`config.mk`:
```
export PLATFORM = asap7
export DESIGN_NAME = alu_issue_wb
export DESIGN_NICKNAME = d
export VERILOG_FILES = /design/src/rtl/alu_issue_wb.sv
export SDC_FILE = /design/constraint.sdc
export NUM_CORES = 1
export LEC_CHECK = 0
export ABC_AREA = 1
export BUFFER_PORTS_ARGS = -buffer_cell BUFx4_ASAP7_75t_R
export CORE_UTILIZATION = 51
export CORNER = TC
export DETAILED_ROUTE_END_ITERATION = 8
export PLACE_DENSITY = 0.72
export SLEW_MARGIN = 25
export SYNTH_ARGS = -nofsm -noshare
export SYNTH_HDL_FRONTEND = slang
export SYNTH_SLANG_ARGS = --single-unit
```
`constraint.sdc`:
```
# times in ps, capacitances in fF
create_clock -name clk -period 730 [get_ports clk]
set_input_delay 146 -clock clk [delete_from_list [all_inputs] [get_ports clk]]
set_output_delay 146 -clock clk [all_outputs]
set_load 3 [all_outputs]
```
`src/rtl/alu_issue_wb.sv`:
```
// alu_issue_wb: sequencing stage around a 16-bit combinational ALU.
// Instructions are accepted over valid/ready, and their operands are read from
// an internal register file. The operands are presented to the ALU for a full
// cycle, then the result and flags are written back. Instructions are fully
// serialised (IDLE -> READ -> EXEC), so no hazard logic is needed.
module alu_issue_wb #(
    parameter int WIDTH = 16,
    parameter int NREG  = 8,
    localparam int AW   = $clog2(NREG)
) (
    input  logic              clk,
    input  logic              rst,
    input  logic              ld_valid,
    output logic              ld_ready,
    input  logic [AW-1:0]     ld_addr,
    input  logic [WIDTH-1:0]  ld_data,
    input  logic              instr_valid,
    output logic              instr_ready,
    input  logic [2:0]        instr_op,
    input  logic [AW-1:0]     instr_rd,
    input  logic [AW-1:0]     instr_rs,
    input  logic [AW-1:0]     instr_rt,
    input  logic              instr_cin,
    output logic [WIDTH-1:0]  alu_a,
    output logic [WIDTH-1:0]  alu_b,
    output logic              alu_cin,
    output logic [2:0]        alu_opcode,
    input  logic [WIDTH-1:0]  alu_w,
    input  logic              alu_zero,
    input  logic              alu_neg,
    output logic              done,
    output logic [WIDTH-1:0]  result,
    output logic              flag_z,
    output logic              flag_n,
    input  logic [AW-1:0]     dbg_addr,
    output logic [WIDTH-1:0]  dbg_data
);

    typedef enum logic [1:0] {
        IDLE = 2'd0,
        READ = 2'd1,
        EXEC = 2'd2
    } state_t;

    state_t state;
    state_t state_nxt;

    logic [WIDTH-1:0] rf [NREG];

    // Instruction fields captured at the handshake
    logic [2:0]    op_p0;
    logic [AW-1:0] rd_p0;
    logic [AW-1:0] rs_p0;
    logic [AW-1:0] rt_p0;
    logic          cin_p0;

    logic instr_fire;
    logic ld_fire;

    // R0 reads as zero regardless of array contents
    function automatic logic [WIDTH-1:0] rf_read(input logic [AW-1:0] a);
        if (a == '0) begin
            return '0;
        end
        return rf[a];
    endfunction

    assign instr_fire = instr_valid & instr_ready;
    assign ld_fire    = ld_valid & ld_ready;
    assign dbg_data   = rf_read(dbg_addr);

    // State register
    always_ff @(posedge clk) begin
        if (rst) begin
            state <= IDLE;
        end else begin
            state <= state_nxt;
        end
    end

    // Next-state logic: a load in IDLE blocks instruction acceptance
    always_comb begin
        state_nxt = state;
        case (state)
            IDLE:    if (instr_fire) state_nxt = READ;
            READ:    state_nxt = EXEC;
            EXEC:    state_nxt = IDLE;
            default: state_nxt = IDLE;
        endcase
    end

    // Handshake outputs: loads win over instructions in the same IDLE cycle
    always_comb begin
        ld_ready    = (state == IDLE);
        instr_ready = (state == IDLE) && !ld_valid;
    end

    // ---- stage p0: capture instruction fields at the handshake ----
    always_ff @(posedge clk) begin
        if (instr_fire) begin
            op_p0  <= instr_op;
            rd_p0  <= instr_rd;
            rs_p0  <= instr_rs;
            rt_p0  <= instr_rt;
            cin_p0 <= instr_cin;
        end
    end

    // ---- stage p1: drive registered operands into the ALU; they hold outside READ ----
    always_ff @(posedge clk) begin
        if (rst) begin
            alu_a      <= '0;
            alu_b      <= '0;
            alu_cin    <= 1'b0;
            alu_opcode <= '0;
        end else if (state == READ) begin
            alu_a      <= rf_read(rs_p0);
            alu_b      <= rf_read(rt_p0);
            alu_cin    <= cin_p0;
            alu_opcode <= op_p0;
        end
    end

    // Register file: loads in IDLE, writeback at the end of EXEC; R0 writes dropped
    always_ff @(posedge clk) begin
        if (rst) begin
            for (int i = 0; i < NREG; i++) begin
                rf[i] <= '0;
            end
        end else if (ld_fire && (ld_addr != '0)) begin
            rf[ld_addr] <= ld_data;
        end else if ((state == EXEC) && (rd_p0 != '0)) begin
            rf[rd_p0] <= alu_w;
        end
    end

    // ---- stage p2: capture ALU result and flags at the end of EXEC ----
    always_ff @(posedge clk) begin
        if (rst) begin
            result <= '0;
            flag_z <= 1'b0;
            flag_n <= 1'b0;
        end else if (state == EXEC) begin
            result <= alu_w;
            flag_z <= alu_zero;
            flag_n <= alu_neg;
        end
    end

    // done marks the first IDLE cycle after a completed writeback
    always_ff @(posedge clk) begin
        if (rst) begin
            done <= 1'b0;
        end else begin
            done <= (state == EXEC);
        end
    end

endmodule

```
# [After elaboration in Yosys (flattened, before gate mapping)]
# Memory sizes are Yosys's and may differ from the RTL's. A register that Yosys moved wholly into a read port is not among the register bits.
# Cells that the tools add are included.
[classes] n_bitwise=2 n_reduce_logical=12 n_eq_ne=3 n_mux=32
[ops] cell="$mux 16" count=8
[ops] cell="$reduce_or 16->1" count=2
[ops] cell="$mux 1" count=18
[ops] cell="$mux 3" count=4
[ops] cell="$logic_not 3->1" count=3
[ops] cell="$reduce_bool 3->1" count=2
[ops] cell="$pmux 2 s2" count=1
[ops] cell="$logic_and 1x1->1" count=3
[ops] cell="$and 1x1->1" count=2
[ops] cell="$eq 2x1->1 const B" count=1
[ops] cell="$eq 2x2->1 const B" count=1
[ops] cell="$logic_not 2->1" count=1
[ops] cell="$mux 2" count=1
[ops] cell="$ne 2x1->1 const B" count=1
[ops] cell="$logic_not 1->1" count=1
[word_totals] mem_bits_rw=128 wordCells=64 output_inout_bits=73 reg_bits=70 mem_count=1 inputBits=57
[mem_list] name="rf" words=8 width=16 rd=3 rd_ports_with_merged_regs=2 wr=8 line_no="48" rtl="logic [WIDTH-1:0] rf [NREG];"

# [Depth between registers and ports, before layout]
# Gate-level depths: netlist of run 1.
[logic_depth] word_depth=9 mapped_depth=10

# [Worst setup path before layout of run 1]
# Ideal clock, no wire load.
[synth_path] path_type="input to output" startpoint="input dbg_addr[0]" endpoint="output dbg_data[10]" path_buffers=2 slack_ps=227.5 path_stages=7 t_arrival_ps=356.5 cell_sequence="BUFx2 > INVx1 > NOR2x1 > BUFx2 > AOI22x1 > AO21x1 > OAI21x1"
[synth_between] elab_chain_len=3 word_cells_on_any_way=4 classes_between="mux: 2; reduce/logical: 1; memory: 1"
[synth_rtl] element="from (decl)" line_no="35" rtl="input logic [AW-1:0] dbg_addr,"
[synth_rtl] element="branches (longest 2 deep; another with $mem_v2 8x16)"
[synth_rtl] element="$mux 16 *" line_no="65" rtl="return rf[a];"
[synth_rtl] element="to (decl)" line_no="36" rtl="output logic [WIDTH-1:0] dbg_data"
# Every way passes the cells marked *.

# [Worst setup path after layout of run 1]
[layout_path] startpoint="input dbg_addr[0]" endpoint="output dbg_data[9]"
# The elaborated chain is that of the path after synthesis.

==> metrics.md, run 1 <==
| Metric | Value |
|---|---|
| CP delay by family, top | `buffers and inverters` |
| Crit-path cells | `BUFx4, INVx1, NOR2x1, INVx1, OA21x2, AOI22x1, BUFx4` |
| Fin nets | `between 1000 and 1500` |
| CTS buffer count | `17` |
| Total I/O pin count | `130` |
| Top-count cell post-synth | `OAI21x1` |
| Slowest cell on the critical path | `INVx1` |
| Reg2reg end | `alu_b[11]$_SDFFE_PP0P_` |
| Max IR drop VDD | `between 1500 and 2000 uV` |
| GR Overflow Total | `0` |
| CTS H-Tree Depth | `4` |
| YS warnings | `1` |
| Final setup TNS | `0 ps` |
| DRC | `0` |
| Final ANT Viol Nets | `0` |
| TritonCTS clock tree | `done` |
| Power Density | `roughly 4300 nW/um2` |
| N_diodes | `0` |
| Total Wirelength | `approximately 4200 um` |
| Fin worst setup slack | `124.2 ps` |
| Share of cells above drive strength 1 | `0.2297` |
| Vias per inst | `slightly below 8` |
| Leading area contributor after synthesis | `DFFHQNx1` |
| Slew @ Worst Pin | `approximately 220 ps` |
| Synth Flop Type | `DFFHQNx1` |
| CTS resizes | `0` |
| Hold buffers post-CTS | `0` |
| Synth top area cells | `DFFHQNx1 (32%), OAI21x1 (15%), NAND3x1 (11%)` |
| Root cell of the clock tree | `BUFx4` |
| Starting density of the core | `0.5186` |
| Vias in the first global route | `10820` |
| Tot GR Track Use | `0.1218` |
| HPWL Detailed | `between 2000 and 3000 um` |
| Clock skew | `about 6.9 ps` |
| CP Class | `input port to output pin` |
| Post-synth top cells | `OAI21x1 (214), DFFHQNx1 (188), AO21x1 (179)` |
| Die X | `around 20 um` |
| Hold endpoint | `rf[4][6]$_SDFFCE_PN0P_` |
| Slew headroom | `0.3027` |
| Synth top area share | `0.3192` |
| Seq/Total Area, Yosys | `0.3192` |
| Ys async rst share | `0` |
| Layout area overhead | `10.19%` |
| Fmax | `roughly 1.7 GHz` |
| Critical-path maximum fanout | `34` |
| Cells after synthesis | `1365` |
| Status | `finished clean` |
| Max-slew violation count | `0` |
| Hold Fails Final Rpt | `0` |
| Placer Congestion | `a little under 0.6` |
| Netlist cell types | `29` |
| Number of synthesized register bits | `between 150 and 200` |
| FF-to-FF path depth | `8` |
| CTS sink cnt | `between 150 and 200` |
| Hold crit path type | `flop to flop` |
| Post-CTS setup buffer count | `0` |
| Initial DRC count | `253` |
| Leakage | `approximately 170 nW` |
| Min-delay src | `rf[4][6]$_SDFFCE_PN0P_` |
| RSZ-0062 raised after global routing | `false` |
| Die ar. | `a little over 400 um2` |
| Vias | `around 12000` |
| Final setup viols | `0` |
| Place WS | `~130 ps` |
| Wire per inst | `2.635 um` |
| Core ar. | `approximately 330 um2` |
| Clock Tree Buf Depth | `2` |
| Max incr delay on CP | `between 70 and 80 ps` |
| R2r setup slk | `approximately 340 ps` |
| Final Cycle Share | `0.8298` |
| Hold depth | `1` |
| CP Launch Type | `input port` |
| I/O Buffers | `roughly 130` |
| Worst setup EP type | `output pin` |
| Height of the die | `between 20 and 25 um` |
| Mapped Area | `roughly 170 um2` |
| Largest net degree at the start of global routing | `65` |
| Drt first pass iters | `4` |
| Req. time, crit path | `around 600 ps` |
| Avg Inst Size Synth | `0.1258 um2` |
| Crit path buf inv count | `4` |
| Max-Cap Viols | `0` |
| Skew-Pair Late Insertion Delay | `around 90 ps` |
| Fin crit period | `605.8 ps` |
| Critical Path AT | `roughly 460 ps` |
| Row count | `67` |
| Syn Nets | `about 1400` |
| Reg clk slew, reported paths | `19 ps` |
| First-pass GRT wire length | `approximately 6200 um` |
final cells by class:
class | instances | area [um2]
clock buffer | 18 | 3.485
clock inverter | 14 | 2.581
fill | 1737 | 141.9
inverter | 141 | 6.255
multi-input combinational | 929 | 101.7
sequential | 188 | 54.88
tap | 134 | 3.907
timing repair buffer | 151 | 16.40
state kept, by name, indices dropped and copies added (netlist names), named ones only:
name        flops
rt_p0           3
state           2
alu_cin         1
op_p0           3
alu_b          16
cin_p0          1
alu_opcode      3
flag_z          1
rd_p0           3
rs_p0           3
result         16
alu_a          16
done            1
rf            112
flag_n          1
worst reg2reg max path: stages (launching register included):
cell and delay [ps]:
DFFHQNx2 56, BUFx3 67, INVx2 42, BUFx3 58, AO21x1 68, AO21x1 24, NAND2x1 16, OAI21x1 17
AOI21x1 17
per-stage QoR:
step                hold WS [ps]  total power [mW]  area (um2)  utilization  cells
floorplan                  50.35            0.5395       171.7            -   1365
global placement           51.95            0.5740       181.3       0.5474   1535
detailed placement         52.44            0.5753       181.3       0.5474   1535
CTS                        52.35            0.8088       187.3       0.5657   1567
global route               53.74            0.8311       189.2       0.5714   1575
finish                     51.49            0.8121       189.2       0.5714   1575
report_power, final:
group | total (mW) | leakage, nW | internal, mW | switching, mW
combinational | 0.232 | 120 | 0.0933 | 0.138
clock | 0.244 | 7.11 | 0.111 | 0.133
sequential | 0.337 | 41.7 | 0.325 | 0.0119
worst max path at each step:
stage                     cells after the start  slack (ps)           end         from
after CTS                                     7         134   dbg_data[9]  dbg_addr[0]
after global routing                          7         119   dbg_data[9]  dbg_addr[0]
after floorplan                               7         227  dbg_data[10]  dbg_addr[0]
after detailed placement                      7         134   dbg_data[9]  dbg_addr[0]
final                                         7         124   dbg_data[9]  dbg_addr[0]
after global placement                        7         141   dbg_data[9]  dbg_addr[0]
layout by cell type, fill, tap and decap left out, types with 34 or more instances in the layout:
master,n
AO21x1,179
AND2x2,34
AOI21x1,70
INVx1,137
OR3x1,35
DFFHQNx1,184
OA21x2,88
NOR2x1,46
NAND2x1,102
NAND3x1,113
OAI21x1,214
BUFx4,130
per-layer routing:
| metal | global-route usage | routed length [um] |
|---|---|---|
| M5 | 0.01945 | 79 |
| M4 | 0.03976 | 462 |
| M2 | 0.3028 | 1653 |
| M7 | 0 | 0 |
| M6 | 0 | 0 |
| M3 | 0.2326 | 1955 |
cell families (layout without fill, tap and decap cells):
logic type	Yosys count	count (layout)	share of synthesized area
compound gates	573	573	0.3561
buf+inv	248	324	0.08846
flops	188	188	0.3192
simple gates	356	356	0.2363
(Power assumes the default switching activity.)
==> run 2: changes to the inputs <==
clock period = 640 ps   (was 730 ps; I/O delays follow)
==> run 2 against run 1 <==
Net effect:
- non-clock buffer count up 3
- die area stayed put
- clock power up 35%
- sequential power grew 14%
- total power grew 20%
- critical endpoint unchanged
==> metrics.md, run 2 (synthesis gave the netlist of run 1 again) <==
| Metric | Value |
|---|---|
| Max-slew violation count | `0` |
| Leading cell type in the layout, fill and taps excluded | `OAI21x1` |
| N_diodes | `0` |
| Req. time, crit path | `slightly above 500 ps` |
| Initial DRC count | `roughly 190` |
| Root cell of the clock tree | `BUFx4` |
| Worst setup EP type | `output pin` |
| Vias in the first global route | `10830` |
| Drt first pass iters | `4` |
| Slew headroom | `0.2940` |
| Core ar. | `between 300 and 400 um2` |
| Total Wirelength | `4020 um` |
| Largest net degree at the start of global routing | `49` |
| Top reg by flops | `rf` |
| Clock Tree Buf Depth | `2` |
| Hold Fails Final Rpt | `0` |
| Critical-path maximum fanout | `34` |
| Max FFs per register | `roughly 110` |
| Die X | `between 20 and 25 um` |
| Skew-Pair Late Insertion Delay | `roughly 89 ps` |
| Die ar. | `just over 400 um2` |
| Vias per inst | `between 7 and 8` |
| Placer Congestion | `about 0.6` |
| Hold crit path type | `flop to flop` |
| Max-Cap Viols | `0` |
| CP Launch Type | `input port` |
| Status | `finished clean` |
| Layout area overhead | `10.63%` |
| I/O Buffers | `roughly 130` |
| Wire per inst | `about 2.5 um` |
| Reg clk slew, reported paths | `18 ps` |
| RSZ-0062 raised after global routing | `false` |
| CTS resizes | `0` |
| Total I/O pin count | `130` |
| Final setup TNS | `0 ps` |
| Share of cells above drive strength 1 | `0.2308` |
| Leakage | `approximately 170 nW` |
| Hold Slack | `between 50 and 60 ps` |
| DRC | `0` |
| Starting density of the core | `0.5186` |
| Most frequent cells in the layout | `OAI21x1 (214), DFFHQNx1 (184), AO21x1 (179)` |
| Power Density | `between 5000 and 6000 nW/um2` |
| CTS buffer count | `17` |
| HPWL Detailed | `between 2000 and 3000 um` |
| GR Overflow Total | `0` |
| Clock skew | `between 6 and 7 ps` |
| Fin crit period | `between 500 and 600 ps` |
| Slew @ Worst Pin | `approximately 230 ps` |
| Final Cycle Share | `0.8649` |
| Fin nets | `1488` |
| Post-CTS setup buffer count | `0` |
| Hold buffers post-CTS | `0` |
| Vias | `around 12000` |
| Critical Path AT | `426 ps` |
| CTS H-Tree Depth | `4` |
| TritonCTS clock tree | `done` |
| Height of the die | `about 20 um` |
| CP Class | `input port to output pin` |
| Final core occ | `0.5737` |
| Tot GR Track Use | `0.1186` |
| First-pass GRT wire length | `just over 6000 um` |
| Final setup viols | `0` |
| CTS sink cnt | `roughly 190` |
| Fmax | `between 1.5 and 2 GHz` |
| Final ANT Viol Nets | `0` |
| Max IR drop VDD | `~2400 uV` |
| Post-placement cell area | `about 180 um2` |
| R2r setup slk | `between 150 and 200 ps` |
| Row count | `67` |
| Post-route cell area | `about 190 um2` |
-- run 2: cell count changes in the layout (fill, tap and decap cells not counted), moves of 2 or more --
| cell | change |
|---|---|
| BUFx3 | +6 |
| BUFx24 | +4 |
| BUFx6f | -3 |
| CKINVDCx5p33 | -3 |
| INVx6 | -2 |
-- run 2: cell type report --
| type | count | area, um2 |
|---|---|---|
| multi-input cells | 929 | 101.7 |
| fillers | 1671 | 141.2 |
| repair buffers | 154 | 16.58 |
| clock buffers | 22 | 5.234 |
| inverters | 141 | 6.255 |
| flip-flops and latches | 188 | 54.88 |
| clock inverters | 9 | 1.414 |
| well taps | 134 | 3.907 |
-- run 2: worst paths after layout --
path                                 from                      end  cells after the start
setup / recovery              dbg_addr[0]              dbg_data[9]                      8
hold / removal    rf[4][10]$_SDFFCE_PN0P_  rf[4][10]$_SDFFCE_PN0P_                      1
setup reg to reg    state[1]$_SDFFE_PP0P_  rf[3][10]$_SDFFCE_PN0P_                      6
hold reg to reg   rf[4][10]$_SDFFCE_PN0P_  rf[4][10]$_SDFFCE_PN0P_                      1
-- run 2: stage by stage --
step / instances / worst slack, ps / power, mW
6_report: 1577 / 86.43 / 0.9761
5_1_grt: 1577 / 76.20 / 0.9982
4_1_cts: 1571 / 88.82 / 0.9733
3_5_place_dp: 1540 / 88.51 / 0.6553
3_3_place_gp: 1540 / 92.55 / 0.6537
2_1_floorplan: 1365 / 173.5 / 0.6153
-- run 2: power breakdown --
| part | internal (mW) | switching [mW] |
|---|---|---|
| clock network | 0.184 | 0.145 |
| logic | 0.106 | 0.156 |
| registers | 0.370 | 0.0146 |
| total | 0.660 | 0.315 |
-- run 2: worst max-delay path: stages --
cell and delay (ps):
BUFx4 43, INVx1 26, NOR2x1 23, BUFx3 40
INVx1 66, OA21x2 43, AOI22x1 16, BUFx4 33
-- run 2: metal layers --
| metal | wire, um | track usage | vias to the layer above |
|---|---|---|---|
| M7 | 0 | 0 | - |
| M6 | 0 | 0 | 0 |
| M5 | 71 | 0.02054 | 0 |
| M4 | 411 | 0.03512 | 81 |
| M3 | 1885 | 0.2270 | 734 |
| M2 | 1651 | 0.2959 | 6778 |
| M1 | - | - | 4750 |
==> run 3: changes to the inputs <==
CORE_UTILIZATION = 45   (was 51)
GPL_TIMING_DRIVEN = 0   (was not set)
PLACE_DENSITY = 0.65   (was 0.72)
==> run 3 against run 2 <==
Net effect:
- first-iteration DRC count up 31%
- sequential power about the same
- combinational power rose by 5%
- largest power group unchanged
- worst setup slack gained 10 ps
- clock skew down 0.42 ps
- total power rose by 1.6%
- sequential share of layout area down 0.88 points
- critical path type unchanged
- critical endpoint is now dbg_data[12]
- worst hold slack better by 0.079 ps
- sequential cell count unchanged
- wire length rose by 15%
==> metrics.md, run 3 (synthesis gave the netlist of run 1 again) <==
| Metric | Value |
|---|---|
| Status | `finished clean` |
| Post-route cell area | `around 200 um2` |
| CTS resizes | `0` |
| Power Density | `just over 5000 nW/um2` |
| Req. time, crit path | `~510 ps` |
| Hold buffers post-CTS | `0` |
| Vias | `between 10000 and 15000` |
| Crit-path cells | `BUFx2, INVx1, NOR2x1, BUFx2, AOI22x1, AO21x1, OAI21x1, BUFx4` |
| Final Cycle Share | `0.8487` |
| Vias in the first global route | `around 12000` |
| Critical-path maximum fanout | `10` |
| Placer Congestion | `~0.66` |
| Total I/O pin count | `between 100 and 150` |
| Largest net degree at the start of global routing | `18` |
| Root cell of the clock tree | `BUFx4` |
| Filler instances | `slightly below 2000` |
| CP Launch Type | `input port` |
| Leading cell type in the layout, fill and taps excluded | `OAI21x1` |
| Worst setup EP type | `output pin` |
| Multi-input gate area | `101.7 um2` |
| CP Class | `input port to output pin` |
| Switching share of power | `0.3251` |
| CTS sink cnt | `~190` |
| Flop pwr share | `0.388` |
| Combinational Power Share | `0.278` |
| Die X | `roughly 22 um` |
| GR Overflow Total | `0` |
| Tot GR Track Use | `0.1214` |
| First-pass GRT wire length | `between 6000 and 7000 um` |
| Hold Fails Final Rpt | `0` |
| RSZ-0062 raised after global routing | `false` |
| CP most frequent cell | `BUFx2` |
| CP delay by family, top | `buffers and inverters` |
| Reg clk slew, reported paths | `about 17 ps` |
| Wire per inst | `approximately 2.8 um` |
| WL M3 | `2149 um` |
| Max IR drop VDD | `1892 uV` |
| Clock skew | `~6.5 ps` |
| Post-placement cell area | `between 150 and 200 um2` |
| Crit path buf inv count | `4` |
| M4 WL | `slightly below 400 um` |
| Leakage | `approximately 180 nW` |
| Psw | `between 300 and 400 uW` |
| Slew @ Worst Pin | `124.9 ps` |
| Final ANT Viol Nets | `0` |
| N_diodes | `0` |
| Critical Path AT | `415 ps` |
| Final setup viols | `0` |
| Final setup TNS | `0 ps` |
| Max incr delay on CP | `about 55 ps` |
| CTS H-Tree Depth | `4` |
| Layout area overhead | `13.99%` |
| Slew headroom | `0.6095` |
| Register area | `54.82 um2` |
| I/O Buffers | `128` |
| DRC | `0` |
| Fmax | `about 1.8 GHz` |
| CTS buffer count | `17` |
| Clock Tree Buf Depth | `2` |
| Max-Cap Viols | `0` |
| Height of the die | `21.54 um` |
| Most frequent cells in the layout | `OAI21x1 (214), DFFHQNx1 (188), AO21x1 (179)` |
| Clock power share | `0.335` |
| Fin nets | `between 1500 and 2000` |
| Top reg by flops | `rf` |
| Fin crit period | `roughly 540 ps` |
| Core ar. | `379.0 um2` |
| Slowest cell on the critical path | `NOR2x1` |
| Initial DRC count | `between 200 and 250` |
| Dpl cells | `~1600` |
| Total Wirelength | `around 4600 um` |
| Post-CTS setup buffer count | `0` |
| Die ar. | `approximately 460 um2` |
| Max FFs per register | `roughly 110` |
| Share of cells above drive strength 1 | `0.2682` |
| HPWL Detailed | `approximately 3800 um` |
| TritonCTS clock tree | `done` |
| Internal power | `roughly 670 uW` |
| Skew-Pair Late Insertion Delay | `90 ps` |
| Row count | `slightly above 70` |
| Starting density of the core | `0.4532` |
| Max-slew violation count | `0` |
| WL M2 | `1916 um` |
| Hold crit path type | `flop to flop` |
| Vias per inst | `around 7.6` |
| Fin cells | `1669` |
| Drt first pass iters | `4` |
## run 3: changes by cell type in the layout (fill, tap and decap cells not counted), sizes merged
cell | before | now
INV | 148 | 147
BUF | 176 | 259
## run 3: per-stage QoR
stage          power [mW]  worst slack (ps)    util  hold WS (ps)
3_3_place_gp       0.6699             101.9  0.4987         51.52
2_1_floorplan      0.6153             173.5       -         50.35
3_5_place_dp       0.6719             99.87  0.4987         51.96
5_1_grt             1.015             80.26  0.5166         52.30
4_1_cts            0.9933             99.70  0.5166         51.91
6_report           0.9914             96.83  0.5166         51.36
## run 3: final timing paths
| check | cells past startpoint | startpoint | to | slack, ps |
|---|---|---|---|---|
| setup reg to reg | 8 | state[0]$_SDFFE_PP0P_ | alu_b[8]$_SDFFE_PP0P_ | 298 |
| hold reg to reg | 1 | rf[4][14]$_SDFFCE_PN0P_ | rf[4][14]$_SDFFCE_PN0P_ | 51 |
| hold / removal | 1 | rf[4][14]$_SDFFCE_PN0P_ | rf[4][14]$_SDFFCE_PN0P_ | 51 |
| setup / recovery | 8 | dbg_addr[0] | dbg_data[12] | 97 |
## run 3: layer usage
metal  GRT usage  vias to the layer above  share of wire
M1             -                     4913              -
M2        0.2949                     6973           0.41
M3        0.2308                      714           0.46
M4       0.03203                      104          0.085
M5       0.03606                        2          0.037
M6             0                        2              0
M7             0                        -              0
## run 3: cell type report
type / instances / share of cell area
clock inverters: 8 / 0.007075
repair buffers: 128 / 0.06673
clock buffers: 24 / 0.02748
inverters: 141 / 0.03180
well taps: 144 / 0.02145
multi-input cells: 929 / 0.5196
plain buffers: 107 / 0.04580
flip-flops and latches: 188 / 0.2800
## run 3: power by group through the flow
stage / logic [mW] / clock network, mW / registers (mW)
2_1_floorplan: 0.221 / 0 / 0.394
3_3_place_gp: 0.273 / 0 / 0.397
3_5_place_dp: 0.275 / 0 / 0.397
4_1_cts: 0.275 / 0.334 / 0.384
5_1_grt: 0.286 / 0.345 / 0.384
6_report: 0.276 / 0.332 / 0.384
